### src/rtl/vga_sync_gen_pkg.sv
// vga_sync_gen_pkg: default VGA timing constants, counter widths and the sync bundle type.
package vga_sync_gen_pkg;
  localparam int DEF_H_DISPLAY = 640;
  localparam int DEF_H_FRONT = 16;
  localparam int DEF_H_SYNC = 96;
  localparam int DEF_H_BACK = 48;
  localparam int DEF_V_DISPLAY = 480;
  localparam int DEF_V_FRONT = 10;
  localparam int DEF_V_SYNC = 2;
  localparam int DEF_V_BACK = 33;
  localparam int H_SIZE = 10;
  localparam int V_SIZE = 10;
  typedef struct packed {
    logic hsync;
    logic vsync;
    logic video_on;
  } sync_t;
  localparam sync_t SYNC_RST = '{hsync: 1'b1, vsync: 1'b1, video_on: 1'b0};
  function automatic logic in_win(int v, int lo, int n);
    return v >= lo && v < lo + n;
  endfunction
endpackage

### src/rtl/vga_sync_gen_delay_line.sv
// vga_delay_line: D-stage shift register with a loadable reset value; D = 0 is a wire.
module vga_delay_line #(
  parameter int W = 1,
  parameter int D = 1
) (
  input  logic         clk,
  input  logic         rst,
  input  logic [W-1:0] i_rst_val,
  input  logic [W-1:0] i_d,
  output logic [W-1:0] o_q
);
  if (D == 0) begin : g_pass
    assign o_q = i_d;
  end else begin : g_sr
    logic [W-1:0] r_sr [D];
    always_ff @(posedge clk) begin
      if (!rst) begin
        for (int i = 0; i < D; i++) r_sr[i] <= i_rst_val;
      end else begin
        r_sr[0] <= i_d;
        for (int i = 1; i < D; i++) r_sr[i] <= r_sr[i-1];
      end
    end
    assign o_q = r_sr[D-1];
  end
endmodule

### src/rtl/vga_sync_gen.sv
// vga_sync_gen: pixel-tick divider, h/v counters, sync/video decode and delayed sync outputs.
module vga_sync_gen
  import vga_sync_gen_pkg::*;
#(
  parameter int H_DISPLAY = DEF_H_DISPLAY,
  parameter int H_FRONT = DEF_H_FRONT,
  parameter int H_SYNC = DEF_H_SYNC,
  parameter int H_BACK = DEF_H_BACK,
  parameter int V_DISPLAY = DEF_V_DISPLAY,
  parameter int V_FRONT = DEF_V_FRONT,
  parameter int V_SYNC = DEF_V_SYNC,
  parameter int V_BACK = DEF_V_BACK,
  parameter int CLK_DIV = 2,
  parameter int DLY = 2
) (
  input  logic              clk,
  input  logic              rst,
  output logic [H_SIZE-1:0] hc,
  output logic [V_SIZE-1:0] vc,
  output logic              pixel_tick,
  output logic              video_on,
  output logic              frame_start,
  output logic              hsync_o,
  output logic              vsync_o,
  output logic              video_on_o
);
  localparam int H_TOTAL = H_DISPLAY + H_FRONT + H_SYNC + H_BACK;
  localparam int V_TOTAL = V_DISPLAY + V_FRONT + V_SYNC + V_BACK;
  logic [3:0] r_tick_cnt;
  logic [H_SIZE-1:0] r_hc, w_hc_nxt;
  logic [V_SIZE-1:0] r_vc, w_vc_nxt;
  logic r_frame_start, w_h_wrap, w_v_end;
  sync_t r_sync, w_sync, w_dly;
  always_comb begin
    pixel_tick = r_tick_cnt == 4'(CLK_DIV - 1);
    w_h_wrap = pixel_tick && r_hc == H_SIZE'(H_TOTAL - 1);
    w_v_end = r_vc == V_SIZE'(V_TOTAL - 1);
    w_hc_nxt = !pixel_tick ? r_hc : w_h_wrap ? '0 : r_hc + 1'b1;
    w_vc_nxt = !w_h_wrap ? r_vc : w_v_end ? '0 : r_vc + 1'b1;
    // Decode from next-state counters so the registered flags line up with hc/vc.
    w_sync.hsync = !in_win(int'(w_hc_nxt), H_DISPLAY + H_FRONT, H_SYNC);
    w_sync.vsync = !in_win(int'(w_vc_nxt), V_DISPLAY + V_FRONT, V_SYNC);
    w_sync.video_on = int'(w_hc_nxt) < H_DISPLAY && int'(w_vc_nxt) < V_DISPLAY;
  end
  always_ff @(posedge clk) begin
    if (!rst) begin
      r_tick_cnt <= '0;
      r_hc <= '0;
      r_vc <= '0;
      r_frame_start <= 1'b0;
      r_sync <= SYNC_RST;
    end else begin
      r_tick_cnt <= pixel_tick ? '0 : r_tick_cnt + 1'b1;
      r_hc <= w_hc_nxt;
      r_vc <= w_vc_nxt;
      r_frame_start <= w_h_wrap && w_v_end;
      r_sync <= w_sync;
    end
  end
  vga_delay_line #(.W(3), .D(DLY)) u_dly (
    .clk(clk),
    .rst(rst),
    .i_rst_val(SYNC_RST),
    .i_d(r_sync),
    .o_q(w_dly)
  );
  assign hc = r_hc;
  assign vc = r_vc;
  assign video_on = r_sync.video_on;
  assign frame_start = r_frame_start;
  assign hsync_o = w_dly.hsync;
  assign vsync_o = w_dly.vsync;
  assign video_on_o = w_dly.video_on;
endmodule

### config.mk
export PLATFORM = asap7
export DESIGN_NAME = vga_sync_gen
export DESIGN_NICKNAME = d
export VERILOG_FILES = /design/src/rtl/vga_sync_gen_pkg.sv /design/src/rtl/vga_sync_gen_delay_line.sv /design/src/rtl/vga_sync_gen.sv
export SDC_FILE = /design/constraint.sdc
export NUM_CORES = 1
export LEC_CHECK = 0
export BUFFER_PORTS_ARGS = -buffer_cell BUFx3_ASAP7_75t_R
export CORE_UTILIZATION = 38
export CORNER = TC
export DETAILED_ROUTE_END_ITERATION = 12
export PLACE_DENSITY = 0.64
export SLEW_MARGIN = 0
export SYNTH_ARGS = -nofsm -noshare
export SYNTH_HDL_FRONTEND = slang
export SYNTH_HIERARCHICAL = 1
export SYNTH_MINIMUM_KEEP_SIZE = 0
export SYNTH_SLANG_ARGS = --single-unit
### constraint.sdc
# times in ps, capacitances in fF
create_clock -name clk -period 400 [get_ports clk]
set_input_delay 20 -clock clk [delete_from_list [all_inputs] [get_ports clk]]
set_output_delay 20 -clock clk [all_outputs]
set_load 3 [all_outputs]
### asap7_excerpts/config.mk
# Excerpt of asap7/config.mk
# The design's config.mk overrides what is set with ?=.
export DONT_USE_CELLS          = *x1p*_ASAP7* *xp*_ASAP7*
export DONT_USE_CELLS          += SDF* ICG*
export IO_PLACER_H             ?= M4
export IO_PLACER_V             ?= M5
export MIN_ROUTING_LAYER       ?= M2
export MIN_CLK_ROUTING_LAYER   ?= M4
export MAX_ROUTING_LAYER       ?= M7
### asap7_excerpts/tech.lef
# Excerpt of asap7/lef/asap7_tech_1x_201209.lef
LAYER M2
  TYPE ROUTING ;
  DIRECTION HORIZONTAL ;
  WIDTH 0.018 ;
  PITCH 0.045 0.036 ;
END M2
LAYER M3
  TYPE ROUTING ;
  DIRECTION VERTICAL ;
  PITCH 0.036 ;
  WIDTH 0.018 ;
END M3
LAYER M4
  TYPE ROUTING ;
  DIRECTION HORIZONTAL ;
  PITCH 0.048 ;
  WIDTH 0.024 ;
END M4
LAYER M5
  TYPE ROUTING ;
  DIRECTION VERTICAL ;
  PITCH 0.048 ;
  WIDTH 0.024 ;
END M5
LAYER M6
  TYPE ROUTING ;
  DIRECTION HORIZONTAL ;
  PITCH 0.064 ;
  WIDTH 0.032 ;
END M6
LAYER M7
  TYPE ROUTING ;
  DIRECTION VERTICAL ;
  PITCH 0.064 ;
  WIDTH 0.032 ;
  TYPE ROUTING ;
  DIRECTION VERTICAL ;
END M7
# Excerpt of asap7/lef/asap7sc7p5t_28_R_1x_220121a.lef
SITE asap7sc7p5t
  CLASS CORE ;
  SIZE 0.054 BY 0.270 ;
END asap7sc7p5t
### asap7_excerpts/setRC.tcl
# Excerpt of asap7/setRC.tcl
# kohm/um and fF/um, for estimates until the routed wires are extracted.
set_layer_rc -layer M2 -resistance 4.62311E-02 -capacitance 1.84542E-01
set_layer_rc -layer M3 -resistance 3.63251E-02 -capacitance 1.53955E-01
set_layer_rc -layer M4 -resistance 2.03083E-02 -capacitance 1.89434E-01
set_layer_rc -layer M5 -resistance 1.93005E-02 -capacitance 1.71593E-01
set_layer_rc -layer M6 -resistance 1.18619E-02 -capacitance 1.76146E-01
set_layer_rc -layer M7 -resistance 1.25311E-02 -capacitance 1.47030E-01
set_wire_rc -signal -resistance 3.23151E-02 -capacitance 1.73323E-01
set_wire_rc -clock -resistance 5.13971E-02 -capacitance 1.44549E-01
### asap7_excerpts/cells.lib
/* Excerpt of the cell library that the flow read, with its values unchanged. Cells: for some kinds
   of gate, the type with the most instances after synthesis (run 1). Some cells of the worst setup
   path after layout (run 1) are included. Delay tables are given for some arcs of that path, cut to
   the rows and columns near its slews and loads. Further tables are examples, with their first few
   index points only. All files have the units and conditions of the first. Everything else is left
   out. */
/* asap7/lib/NLDM/asap7sc7p5t_INVBUF_RVT_TT_nldm_220122.lib.gz */
library (asap7sc7p5t_INVBUF_RVT_TT_nldm_211120) {
  delay_model : table_lookup;
  capacitive_load_unit (1,ff);
  leakage_power_unit : "1pW";
  time_unit : "1ps";
  voltage_unit : "1V";
  nom_temperature : 25;
  nom_voltage : 0.7;
  operating_conditions (PVT_0P7V_25C) {
    process : 1;
    temperature : 25;
    voltage : 0.7;
  }
  power_lut_template (power_template_7x7_x1) {
    variable_1 : input_transition_time;
    variable_2 : total_output_net_capacitance;
  }
  cell (INVx1_ASAP7_75t_R) {
    area : 0.04374;
    leakage_power () {
      value : 51.1588;
    }
    pin (Y) {
      direction : output;
      function : "!A";
      internal_power () {
        related_pin : "A";
        rise_power (power_template_7x7_x1) {
          index_1 ("5, 10");
          index_2 ("0.72, 1.44, 2.88");
          values ( \
            "0.121576, 0.124757, 0.126906", \
            "0.116237, 0.119238, 0.120157" \
          );
        }
      }
    }
    pin (A) {
      direction : input;
      capacitance : 0.619928;
    }
  }
}
/* asap7/lib/NLDM/asap7sc7p5t_OA_RVT_TT_nldm_211120.lib.gz */
library (asap7sc7p5t_OA_RVT_TT_nldm_211120) {
  lu_table_template (delay_template_7x7_x1) {
    variable_1 : input_net_transition;
    variable_2 : total_output_net_capacitance;
  }
  cell (OAI21x1_ASAP7_75t_R) {
    area : 0.11664;
    pin (Y) {
      direction : output;
      function : "(!A1 * !A2) + (!B)";
      timing () {
        related_pin : "A1";
        timing_sense : negative_unate;
        timing_type : combinational;
        cell_rise (delay_template_7x7_x1) {
          index_1 ("20, 40, 80");
          index_2 ("0.72, 1.44");
          values ( \
            "14.9952, 18.023", \
            "19.4931, 23.4895", \
            "25.6414, 30.8957" \
          );
        }
      }
    }
    pin (A1) {
      direction : input;
      capacitance : 1.1124;
    }
    pin (A2) {
      direction : input;
      capacitance : 0.952497;
    }
    pin (B) {
      direction : input;
      capacitance : 1.25069;
    }
  }
}
/* asap7/lib/NLDM/asap7sc7p5t_SEQ_RVT_TT_nldm_220123.lib */
library (asap7sc7p5t_SEQ_RVT_TT_nldm_220123) {
  lu_table_template (delay_template_7x7) {
    variable_1 : input_net_transition;
    variable_2 : total_output_net_capacitance;
  }
  power_lut_template (passive_power_template_7x1) {
    variable_1 : input_transition_time;
  }
  cell (DFFHQNx1_ASAP7_75t_R) {
    area : 0.2916;
    leakage_power () {
      value : 229.737;
    }
    pin (QN) {
      direction : output;
      function : "IQN";
      timing () {
        related_pin : "CLK";
        timing_sense : non_unate;
        timing_type : rising_edge;
        cell_fall (delay_template_7x7) {
          index_1 ("10, 20, 40, 80");
          index_2 ("2.88, 5.76");
          values ( \
            "60.6831, 73.1098", \
            "63.9543, 76.3841", \
            "69.5821, 82.014", \
            "77.3232, 89.7627" \
          );
        }
      }
    }
    pin (CLK) {
      direction : input;
      capacitance : 0.474736;
      internal_power () {
        when : "(!D * !QN)";
        fall_power (passive_power_template_7x1) {
          index_1 ("5, 10, 20");
          values ( \
            "0.573837, 0.570405, 0.564506" \
          );
        }
      }
    }
    pin (D) {
      direction : input;
      capacitance : 0.558822;
    }
    ff (IQN,IQNN) {
      clocked_on : "CLK";
      next_state : "!D";
    }
  }
}
/* asap7/lib/NLDM/asap7sc7p5t_SIMPLE_RVT_TT_nldm_211120.lib.gz */
library (asap7sc7p5t_SIMPLE_RVT_TT_nldm_211120) {
  lu_table_template (delay_template_7x7_x1) {
    variable_1 : input_net_transition;
    variable_2 : total_output_net_capacitance;
  }
  cell (AND2x2_ASAP7_75t_R) {
    area : 0.08748;
    leakage_power () {
      value : 149.786;
    }
    pin (Y) {
      direction : output;
      function : "(A * B)";
    }
    pin (A) {
      direction : input;
      capacitance : 0.483326;
    }
    pin (B) {
      direction : input;
      capacitance : 0.526322;
    }
  }
  cell (AND3x2_ASAP7_75t_R) {
    area : 0.10206;
    pin (Y) {
      direction : output;
      function : "(A * B * C)";
      timing () {
        related_pin : "C";
        timing_sense : positive_unate;
        timing_type : combinational;
        cell_rise (delay_template_7x7_x1) {
          index_1 ("20, 40, 80");
          index_2 ("1.44, 2.88, 5.76");
          values ( \
            "31.2282, 35.4503, 42.4822", \
            "34.4081, 38.6783, 45.7225", \
            "39.4322, 43.8043, 50.9881" \
          );
        }
      }
    }
    pin (A) {
      direction : input;
      capacitance : 0.590458;
    }
    pin (B) {
      direction : input;
      capacitance : 0.550805;
    }
    pin (C) {
      direction : input;
      capacitance : 0.584114;
    }
  }
  cell (OR4x1_ASAP7_75t_R) {
    area : 0.10206;
    leakage_power () {
      value : 88.8269;
    }
    pin (Y) {
      direction : output;
      function : "(A) + (B) + (C) + (D)";
      timing () {
        related_pin : "C";
        timing_sense : positive_unate;
        timing_type : combinational;
        cell_fall (delay_template_7x7_x1) {
          index_1 ("20, 40, 80, 160");
          index_2 ("0.72, 1.44, 2.88");
          values ( \
            "39.0437, 43.1296, 49.7185", \
            "42.902, 46.9748, 53.553", \
            "48.9047, 53.1594, 59.9944", \
            "57.799, 62.252, 69.3914" \
          );
        }
      }
    }
    pin (A) {
      direction : input;
      capacitance : 0.596175;
    }
    pin (B) {
      direction : input;
      capacitance : 0.551855;
    }
    pin (C) {
      direction : input;
      capacitance : 0.547777;
    }
    pin (D) {
      direction : input;
      capacitance : 0.567232;
    }
  }
  cell (OR5x1_ASAP7_75t_R) {
    area : 0.11664;
    pin (Y) {
      direction : output;
      function : "(A) + (B) + (C) + (D) + (E)";
      timing () {
        related_pin : "E";
        timing_sense : positive_unate;
        timing_type : combinational;
        cell_fall (delay_template_7x7_x1) {
          index_1 ("10, 20");
          index_2 ("5.76, 11.52");
          values ( \
            "70.1981, 90.7104", \
            "72.0801, 92.6114" \
          );
        }
      }
    }
    pin (A) {
      direction : input;
      capacitance : 0.516661;
    }
    pin (B) {
      direction : input;
      capacitance : 0.469667;
    }
    pin (C) {
      direction : input;
      capacitance : 0.468006;
    }
    pin (D) {
      direction : input;
      capacitance : 0.468636;
    }
    pin (E) {
      direction : input;
      capacitance : 0.505944;
    }
  }
}
Use of the excerpt's cells after synthesis (run 1):

Cells by type
* INVx1: count 35, area 1.531 um^2
* DFFHQNx1: count 34, area 9.914 um^2
* AND2x2: count 14, area 1.225 um^2
* OR4x1: count 10, area 1.021 um^2
* OAI21x1: count 8, area 0.933 um^2
* OR5x1: count 3, area 0.350 um^2
* AND3x2: count 1, area 0.102 um^2
* types not in the excerpt (21): count 97, area 9.987 um^2
* all cells: count 202, area 25.063 um^2

Worst setup path after layout (run 1), arc by arc:

With extracted wires. A load is pins plus wire; the timer also models wire resistance, so a delay can differ from the table's value at that load.

* kind: register -> register
* launch clock arrival: 52.1 ps

Arc by arc
* DFFHQNx1: pins CLK->QN, transitions rise->fall, wire delay to the input 0.0 ps, input slew 35.1 ps, output load 4.93 fF, arc delay 76.8 ps
* OR4x1: pins C->Y, transitions fall->fall, wire delay to the input 0.3 ps, input slew 50.5 ps, output load 0.58 fF, arc delay 43.7 ps
* OR5x1: pins E->Y, transitions fall->fall, wire delay to the input 0.0 ps, input slew 13.2 ps, output load 7.38 fF, arc delay 75.9 ps
* OR4x1: pins D->Y, transitions fall->fall, wire delay to the input 1.3 ps, input slew 64.5 ps, output load 6.99 fF, arc delay 71.7 ps
* OAI21x1: pins A1->Y, transitions fall->rise, wire delay to the input 0.5 ps, input slew 58.8 ps, output load 0.63 fF, arc delay 21.8 ps
* AND3x2: pins C->Y, transitions rise->rise, wire delay to the input 0.0 ps, input slew 24.2 ps, output load 0.71 fF, arc delay 29.7 ps

* data arrival time: 373.9 ps
* data required time: 439.4 ps
* path slack: 65.5 ps

==> key figures, run 1 <==
Clocking
  – CTS Sinks: 34
  – Worst skew pair latency: 52 ps
  – CTS tree: built
  – Cts repair resizes: 0
  – # Post-CTS Setup Buffers: 0
  – Clock Tree Root: BUFx2
  – Hold-fix buffers at CTS: 0
  – CTS buffer count: 5
  – Max Buffers Root-to-Sink: 2
  – CTS H-tree depth: 2
  – Clock transition at path regs: 35 ps

Routing
  – M3 wire length: 193 µm
  – Avg Vias per Cell: 5.97
  – Post-route ant nets: 0
  – Routed length on M2: 170 µm
  – Final WL: 410 µm
  – WL/cell: 1.43 µm
  – Initial DRC Count: 47
  – M4 WL: 36 µm
  – Detailed Routing Iterations Pass 1: 2
  – Via count: 1714
  – Residual DRC count: 0

Floorplan
  – Die area: 102 µm²
  – I/O pin count: 28
  – Std cell rows: 29
  – Initial Util: 39.8%
  – Die Height: 10.1 µm
  – Die W: 10.1 µm
  – Core area: 63.0 µm²

Synth
  – Area of the mapped netlist: 25.1 µm²
  – Synth top area share: 39.6%
  – Library cells used by synthesis: 28
  – Synth Flop Type: DFFHQNx1
  – Count leader, synth: INVx1
  – Mapped Cells: 202
  – Top cells by count, synth: 35 x INVx1, 34 x DFFHQNx1, 14 x AND2x2
  – Post-synth top area cell: DFFHQNx1
  – Synth top area cells: DFFHQNx1 40%, INVx1 6.1%, AND2x2 4.9%
  – Fraction of registers with async set/reset: 0%
  – Register area share after synthesis: 39.6%
  – Avg Cell Area, Syn: 0.124 µm²
  – Syn. warnings: 33
  – Register bit count reported by yosys: 34

Timing
  – Setup TNS: 0 ps
  – Setup ws final: 65.5 ps
  – Fin crit share: 83.6%
  – Least-Margin Pin Slew: 84.5 ps
  – RSZ-0062 raised after global routing: no
  – Relative slew slack: 73.6%
  – Max Clk Rate: 2.99 GHz
  – Final hold slack: 7.60 ps
  – Final setup vio count: 0
  – Setup Skew: 5.40 ps
  – Period minus WS final: 335 ps
  – Slew Viols, Final: 0
  – Final Hold Fails: 0

Placement
  – Inst Count DP: 279
  – Placer Congestion: 0.505
  – Placement Cell Area: 28.2 µm²
  – DP Worst Slack: 68.3 ps
  – Final HPWL DP: 306 µm
  – I/O Buffers: 27

Flow run
  – Max Cap Viol: 0

Layout
  – Nets@finish: 230
  – Fin util: 46.5%
  – Fin area: 29.3 µm²
  – N_diodes: 0
  – Fill count: 326
  – P&R area growth vs syn: 17.0%
  – Non-Filler Instances: 287
  – Fraction of layout cells with a size suffix above 1: 32.3%

Power
  – Leak: 27.6 nW
  – Power Density: 7090 nW/µm²
  – Final Power: 0.208 mW
  – Max IR drop VDD: 2390 µV

Global routing
  – GRT Overall Usage: 5.21%
  – Final global-route overflow total: 0
  – Pin count of the biggest net entering global routing: 31
  – Global-route wire length before repair: 685 µm
  – Vias in the first global route: 1593

Outcome
  – Status: finished clean

Hold path
  – HP Start: rst
  – WHS Path Cells: 2
  – Hold Path Class: in -> reg

Setup path
  – Critical path fanouts, max: 8
  – Crit path kind: reg -> reg
  – Crit path from: hc[1]
  – Cells on worst reg2reg path: 5
  – CP Capture Type: flip-flop
  – Startpoint Class: flip-flop
  – CP required: 439 ps
  – Worst r2r src: hc[1]
  – Worst Path Arrival: 374 ps
## layout make-up
type,instances,area [µm²],area share [%]
multi-input cells,119,12.4,42.4
flip-flops and latches,34,9.91,33.8
repair buffers,27,2.36,8.06
well taps,58,1.69,5.77
inverters,35,1.53,5.22
clock buffers,8,1.12,3.83
tie cells,6,0.262,0.895
## kinds of logic after synthesis
kind of cell / share of synthesized area (%)
AND/OR/NAND/NOR: 31.2
buffers and inverters: 10.5
flip-flops: 39.6
AO/OA/AOI/OAI: 11.9
XOR/XNOR: 6.52
other: 0.349
## power by group
part / internal (mW) / leakage [nW] / switching (mW)
combinational: 0.00746 / 18.6 / 0.00791
clock: 0.0524 / 1.50 / 0.0354
sequential: 0.102 / 7.52 / 0.00228
## critical path, cell delays in order (launching register included)
cell,delay (ps)
DFFHQNx1,77
OR4x1,44
OR5x1,76
OR4x1,72
OAI21x1,22
AND3x2,30
## metal layers
metal,track usage (%),vias to the layer above,share of wire (%)
M5,1.31,0,2.4
M4,2.35,18,8.8
M7,0,-,0
M6,0,0,0
M3,10.2,84,47
M2,11.5,902,41
M1,-,710,-
## flip-flops by register name, summed over array words and instances, names as in the netlist
signal           flops
hc                  10
vc                  10
u_dly/g_sr.r_sr      6
r_tick_cnt           4
r_sync               2
frame_start          1
video_on             1
## path summary, 6_finish.rpt
path	endpoint	slack (ps)
setup / recovery	vc[9]	65
hold / removal	hc[6]	8
setup reg to reg	vc[9]	65
hold reg to reg	u_dly/g_sr.r_sr[0][4]	58
## layout by cell type, fill, tap and decap left out, drive strengths merged, types with 5 or more instances in the layout
master,n
OR3,10
OAI21,8
NAND2,10
OR4,10
DFFHQN,34
AO21,7
AND5,5
OA211,5
XNOR2,9
AND4,7
NOR2,9
AND3,8
INV,35
AND2,14
BUF,35
(Power assumes the default switching activity.)
==> run 2: changes to the inputs <==
==> constraint.sdc (replaced) <==
# times in ps, capacitances in fF
create_clock -name clk -period 330 [get_ports clk]
set_input_delay 16.5 -clock clk [delete_from_list [all_inputs] [get_ports clk]]
set_output_delay 16.5 -clock clk [all_outputs]
set_load 3 [all_outputs]
==> key figures, run 2 (synthesis results as in run 1) <==
Outcome
  – Status: finished clean

Clocking
  – CTS Sinks: 34 (unchanged)
  – Cts repair resizes: 0 (unchanged)
  – # Post-CTS Setup Buffers: 0 (unchanged)
  – Hold-fix buffers at CTS: 0 (unchanged)
  – Clock transition at path regs: 33 ps (-2 ps)
  – CTS buffer count: 5 (unchanged)
  – Clock Tree Root: BUFx2
  – CTS tree: built
  – Max Buffers Root-to-Sink: 2 (unchanged)
  – Worst skew pair latency: 53 ps (about the same)
  – CTS H-tree depth: 2 (unchanged)

Layout
  – Nets@finish: 236 (+2.6%)
  – Most common cell after layout, fill and taps aside: INVx1
  – P&R area growth vs syn: 19.1%
  – N_diodes: 0 (unchanged)
  – Fraction of layout cells with a size suffix above 1: 34.0% (+1.7 points)
  – Fin area: 29.8 µm² (+1.8%)
  – Most frequent cells in the layout: 35 x INVx1, 34 x DFFHQNx1, 33 x BUFx3
  – Fill count: 360 (+10%)

Global routing
  – Vias in the first global route: 1672 (+5.0%)
  – GRT Overall Usage: 5.44% (+0.23 points)
  – Pin count of the biggest net entering global routing: 31 (unchanged)
  – Final global-route overflow total: 0 (unchanged)
  – Global-route wire length before repair: 708 µm (+3.4%)

Power
  – Leak: 28.8 nW (+4.5%)
  – Switching power: 0.0552 mW (+21%)
  – Comb power frac: 7.7% (+0.3 points)
  – Max IR drop VDD: 2690 µV (+13%)
  – Switching share of power: 21.9% (-0.046 points)
  – Power Density: 8450 nW/µm² (+19%)
  – Share of total power in sequential cells: 50.2% (about the same)
  – Int Pwr: 0.197 mW (+21%)
  – Clk pwr share: 42.1% (-0.2 points)
  – Final Power: 0.252 mW (+21%)

Timing
  – Setup TNS: 0 ps (unchanged)
  – Final Hold Fails: 0 (unchanged)
  – Final setup vio count: 0 (unchanged)
  – Max Clk Rate: 3.32 GHz (+11%)
  – Relative slew slack: 76.3% (+2.7 points)
  – Slew Viols, Final: 0 (unchanged)
  – Setup ws final: 28.8 ps (-36.7 ps)
  – Setup Skew: 5.37 ps (-0.0271 ps)
  – Period minus WS final: 301 ps (-33.3 ps)
  – RSZ-0062 raised after global routing: no
  – Final hold slack: 4.16 ps (-3.44 ps)
  – Fin crit share: 91.3% (+7.7 points)
  – Least-Margin Pin Slew: 75.9 ps (-8.62 ps)

Setup path
  – CP required: 382 ps (-58 ps)
  – Critical path fanouts, max: 7 (-1)
  – CP Capture Type: flip-flop
  – Startpoint Class: flip-flop
  – Worst Path Arrival: 353 ps (-21 ps)
  – Crit path kind: reg -> reg

Floorplan
  – Die area: 102 µm² (unchanged)
  – I/O pin count: 28 (unchanged)
  – Initial Util: 39.8% (unchanged)
  – Die Height: 10.1 µm (unchanged)
  – Std cell rows: 29 (unchanged)
  – Core area: 63.0 µm² (unchanged)
  – Die W: 10.1 µm (unchanged)

Routing
  – WL/cell: 1.42 µm (-0.61%)
  – Residual DRC count: 0 (unchanged)
  – Initial DRC Count: 17 (-64%)
  – Post-route ant nets: 0 (unchanged)
  – Avg Vias per Cell: 5.88 (-1.5%)
  – Via count: 1724 (+0.58%)
  – Detailed Routing Iterations Pass 1: 2 (unchanged)
  – Final WL: 416 µm (+1.5%)

Flow run
  – Max Cap Viol: 0 (unchanged)

Placement
  – Placement Cell Area: 28.7 µm² (+1.9%)
  – DP Worst Slack: 32.2 ps (-36.2 ps)
  – I/O Buffers: 27 (unchanged)
  – Placer Congestion: 0.501 (-0.79%)
  – Final HPWL DP: 323 µm (+5.7%)

Hold path
  – Hold Path Class: in -> reg
==> run 2: through the flow <==
stage | std cells | utilization [%]
6_report | 293 | 47.4
2_1_floorplan | 206 | -
3_5_place_dp | 285 | 45.6
4_1_cts | 293 | 47.4
3_3_place_gp | 285 | 45.6
5_1_grt | 293 | 47.4
==> run 2: final timing paths <==
check,startpoint,endpoint,slack [ps],cells after the start
setup reg to reg,hc[3],r_sync[1],29,6
setup / recovery,hc[3],r_sync[1],29,6
hold / removal,rst,hc[2],4,2
hold reg to reg,u_dly/g_sr.r_sr[0][1],u_dly/g_sr.r_sr[0][4],58,2
==> run 2: power groups by stage <==
stage                     registers, mW  logic [mW]  clock network (mW)
final                             0.127      0.0193               0.106
after global routing              0.127      0.0205               0.110
after CTS                         0.127      0.0195               0.107
after detailed placement          0.132      0.0195                   0
after global placement            0.132      0.0194                   0
after floorplan                   0.132      0.0162                   0
==> run 2: cell type report <==
| class | count | area, µm² | share of cell area [%] |
|---|---|---|---|
| multi-input combinational | 119 | 12.4 | 41.7 |
| tap | 58 | 1.69 | 5.67 |
| inverter | 35 | 1.53 | 5.13 |
| clock buffer | 8 | 1.12 | 3.76 |
| tie | 6 | 0.262 | 0.879 |
| timing repair buffer | 33 | 2.89 | 9.67 |
| sequential | 34 | 9.91 | 33.2 |
==> run 2: critical path, stage by stage, from the launching register on <==
cell and delay [ps]:
DFFHQNx1 75, OR4x1 41, OR5x1 52, BUFx3 29, OR3x1 37, XNOR2x1 27
OR4x1 39
==> run 2: per-layer routing <==
layer	share of wire (%)	track usage [%]	vias up	wire length, µm
M7	0	0	-	0
M6	0	0	0	0
M5	3.1	1.86	0	13
M4	8.2	2.55	19	34
M3	48	10.8	68	201
M2	40	11.3	916	166
M1	-	-	721	-
==> run 3: changes to the inputs <==
--- a/config.mk
+++ b/config.mk
@@ -5,11 +5,12 @@
 export SDC_FILE = /design/constraint.sdc
 export NUM_CORES = 1
 export LEC_CHECK = 0
+export ABC_AREA = 1
 export BUFFER_PORTS_ARGS = -buffer_cell BUFx3_ASAP7_75t_R
 export CORE_UTILIZATION = 38
 export CORNER = TC
 export DETAILED_ROUTE_END_ITERATION = 12
-export PLACE_DENSITY = 0.64
+export PLACE_DENSITY = 0.63
 export SLEW_MARGIN = 0
 export SYNTH_ARGS = -nofsm -noshare
 export SYNTH_HDL_FRONTEND = slang
==> key figures, run 3 <==
Layout
  – Nets@finish: 280 (+19%)
  – Fraction of layout cells with a size suffix above 1: 28.7% (-5.4 points)
  – Most frequent cells in the layout: 43 x INVx1, 39 x NAND2x1, 34 x DFFHQNx1
  – Non-Filler Instances: 343 (+17%)
  – Most common cell after layout, fill and taps aside: INVx1
  – N_diodes: 0 (unchanged)
  – P&R area growth vs syn: 15.2%

Timing
  – Relative slew slack: 63.9% (-12 points)
  – Least-Margin Pin Slew: 115 ps (+39.5 ps)
  – RSZ-0062 raised after global routing: no
  – Setup Skew: 3.82 ps (-1.55 ps)
  – Setup TNS: 0 ps (unchanged)
  – Slew Viols, Final: 0 (unchanged)
  – Final Hold Fails: 0 (unchanged)
  – Max Clk Rate: 3.32 GHz (+0.13%)
  – Fin crit share: 91.2% (-0.12 points)
  – Final setup vio count: 0 (unchanged)
  – Period minus WS final: 301 ps (-0.384 ps)

Power
  – Max IR drop VDD: 1750 µV (-35%)
  – Power Density: 6790 nW/µm² (-20%)
  – Leak: 30.9 nW (+7.0%)

Setup path
  – Worst setup path end: r_sync[1]
  – R2R Setup Slk: 29 ps (about the same)
  – Cells on worst reg2reg path: 10 (+4)
  – Crit path from: r_tick_cnt[1]
  – CP required: 370 ps (-12 ps)
  – Worst r2r src: r_tick_cnt[1]
  – Crit path kind: reg -> reg
  – Startpoint Class: flip-flop
  – Worst Path Arrival: 341 ps (-12 ps)
  – Critical path fanouts, max: 8 (+1)
  – Reg2reg end: r_sync[1]
  – CP Capture Type: flip-flop

Synth
  – Xor/xnor share of the synthesized area: 2.75% (-3.8 points)
  – Avg Cell Area, Syn: 0.122 µm² (-1.6%)
  – Complex-gate fraction of the synthesized area: 7.68% (-4.2 points)
  – Post-synthesis simple-gate area fraction: 47.0% (+16 points)
  – Fraction of registers with async set/reset: 0% (unchanged)
  – Main combinational cell family by area after synthesis: simple AND/OR/NAND/NOR gates
  – Register bit count reported by yosys: 34 (unchanged)
  – Synth top area share: 32.9% (-6.7 points)
  – Mapped Cells: 247 (+22%)
  – Count leader, synth: INVx1
  – Register area share after synthesis: 32.9% (-6.7 points)
  – Library cells used by synthesis: 29 (+3.6%)
  – Post-synth top area cell: DFFHQNx1
  – Top cells by count, synth: 43 x INVx1, 39 x NAND2x1, 34 x DFFHQNx1, 28 x NOR2x1, 17 x NAND2x2
  – Area of the mapped netlist: 30.2 µm² (+20%)
  – Adder-Cell Fraction of Synth Area: 0% (unchanged)
  – Synth top area cells: DFFHQNx1 33%, NAND2x1 11%, NAND2x2 8.2%
  – Synth Flop Type: DFFHQNx1
  – Syn. warnings: 33 (unchanged)

Floorplan
  – Die Height: 10.9 µm (+7.8%)
  – Std cell rows: 32 (+10%)
  – I/O pin count: 28 (unchanged)
  – Die W: 10.9 µm (+7.8%)
  – Core area: 76.5 µm² (+21%)
  – Initial Util: 39.4% (-0.36 points)
  – Die area: 119 µm² (+16%)

Routing
  – WL/cell: 1.37 µm (-3.3%)
  – Via count: 1801 (+4.5%)
  – Detailed Routing Iterations Pass 1: 2 (unchanged)
  – Initial DRC Count: 22 (+5)
  – Residual DRC count: 0 (unchanged)
  – Final WL: 471 µm (+13%)
  – Post-route ant nets: 0 (unchanged)
  – Avg Vias per Cell: 5.25 (-11%)

Clocking
  – # Post-CTS Setup Buffers: 0 (unchanged)
  – Hold-fix buffers at CTS: 0 (unchanged)
  – CTS buffer count: 5 (unchanged)
  – Worst skew pair latency: 51 ps (about the same)
  – CTS H-tree depth: 2 (unchanged)
  – Max Buffers Root-to-Sink: 2 (unchanged)
  – Clock transition at path regs: 33 ps (about the same)
  – CTS Sinks: 34 (unchanged)
  – Cts repair resizes: 0 (unchanged)
  – CTS tree: built
  – Clock Tree Root: BUFx2

Hold path
  – Hold Path Class: in -> reg

Global routing
  – Pin count of the biggest net entering global routing: 22 (-29%)
  – Global-route wire length before repair: 806 µm (+14%)
  – Final global-route overflow total: 0 (unchanged)
  – Vias in the first global route: 1798 (+7.5%)
  – GRT Overall Usage: 5.30% (-0.14 points)

Placement
  – Placer Congestion: 0.492 (-1.8%)
  – Inst Count DP: 335 (+18%)
  – Final HPWL DP: 378 µm (+17%)
  – I/O Buffers: 27 (unchanged)

Outcome
  – Status: finished clean

Flow run
  – Max Cap Viol: 0 (unchanged)
-- run 3: cell count changes in the layout (fill, tap and decap cells not counted), sizes merged, moves of 9 or more --
cell   previous run  this run
OR4              10         0
XNOR2             9         0
NAND3             0         9
INV              35        47
NAND2            10        56
NOR2              9        34
-- run 3: how the worst min path moves through the flow --
| stage | start | to | slack (ps) | cells after the start |
|---|---|---|---|---|
| finish | rst | vc[7] | 8 | 2 |
| global route | rst | vc[7] | 5 | 2 |
| detailed placement | u_dly/g_sr.r_sr[0][2] | u_dly/g_sr.r_sr[0][5] | 62 | 3 |
| floorplan | rst | u_dly/g_sr.r_sr[0][4] | 43 | 3 |
| CTS | rst | hc[0] | 7 | 2 |
| global placement | u_dly/g_sr.r_sr[0][1] | u_dly/g_sr.r_sr[0][4] | 61 | 3 |
-- run 3: cells by family (layout without fill, tap and decap cells) --
kind of cell / count (synthesis) / in the layout
AND/OR/NAND/NOR: 133 / 133
AO/OA/AOI/OAI: 20 / 20
other: 2 / 3
buffers and inverters: 53 / 84
flip-flops: 34 / 34
XOR/XNOR: 5 / 5
-- run 3: metrics by stage --
stage,worst slack [ps],power (mW),hold WS (ps),instance area (µm²),utilization [%]
finish,29.2,0.236,7.54,34.7,45.4
detailed placement,29.0,0.164,62.2,34.0,44.4
CTS,28.1,0.238,6.92,34.7,45.4
floorplan,43.0,0.159,43.3,30.2,-
global route,16.1,0.244,5.19,34.7,45.4
global placement,33.1,0.163,61.1,34.0,44.4
-- run 3: worst max-delay path: stages (launching register included) --
cell,delay (ps)
DFFHQNx1,73
INVx2,22
NOR2x2,14
NAND2x2,26
NOR2x2,24
NAND2x2,38
NOR2x2,17
XOR2x2,34
NAND2x2,14
NOR2x2,14
NAND2x2,10
-- run 3: power breakdown --
| part | total, mW | switching [mW] | internal (mW) |
|---|---|---|---|
| sequential | 0.129 | 0.00333 | 0.125 |
| clock | 0.0780 | 0.0415 | 0.0365 |
| combinational | 0.0291 | 0.0184 | 0.0107 |
-- run 3: cell type report --
| type | count | area, µm² |
|---|---|---|
| tie | 3 | 0.131 |
| sequential | 34 | 9.91 |
| timing repair buffer | 29 | 2.54 |
| multi-input combinational | 158 | 17.3 |
| inverter | 47 | 2.22 |
| fill | 397 | 41.8 |
| clock buffer | 8 | 0.758 |
| tap | 64 | 1.87 |
-- run 3: routing by layer --
layer,global-route usage [%],vias up,wire length (µm)
M1,-,798,-
M2,11.8,936,204
M3,10.2,47,226
M4,2.31,20,24
M5,1.53,0,15
M6,0,0,0
M7,0,-,0
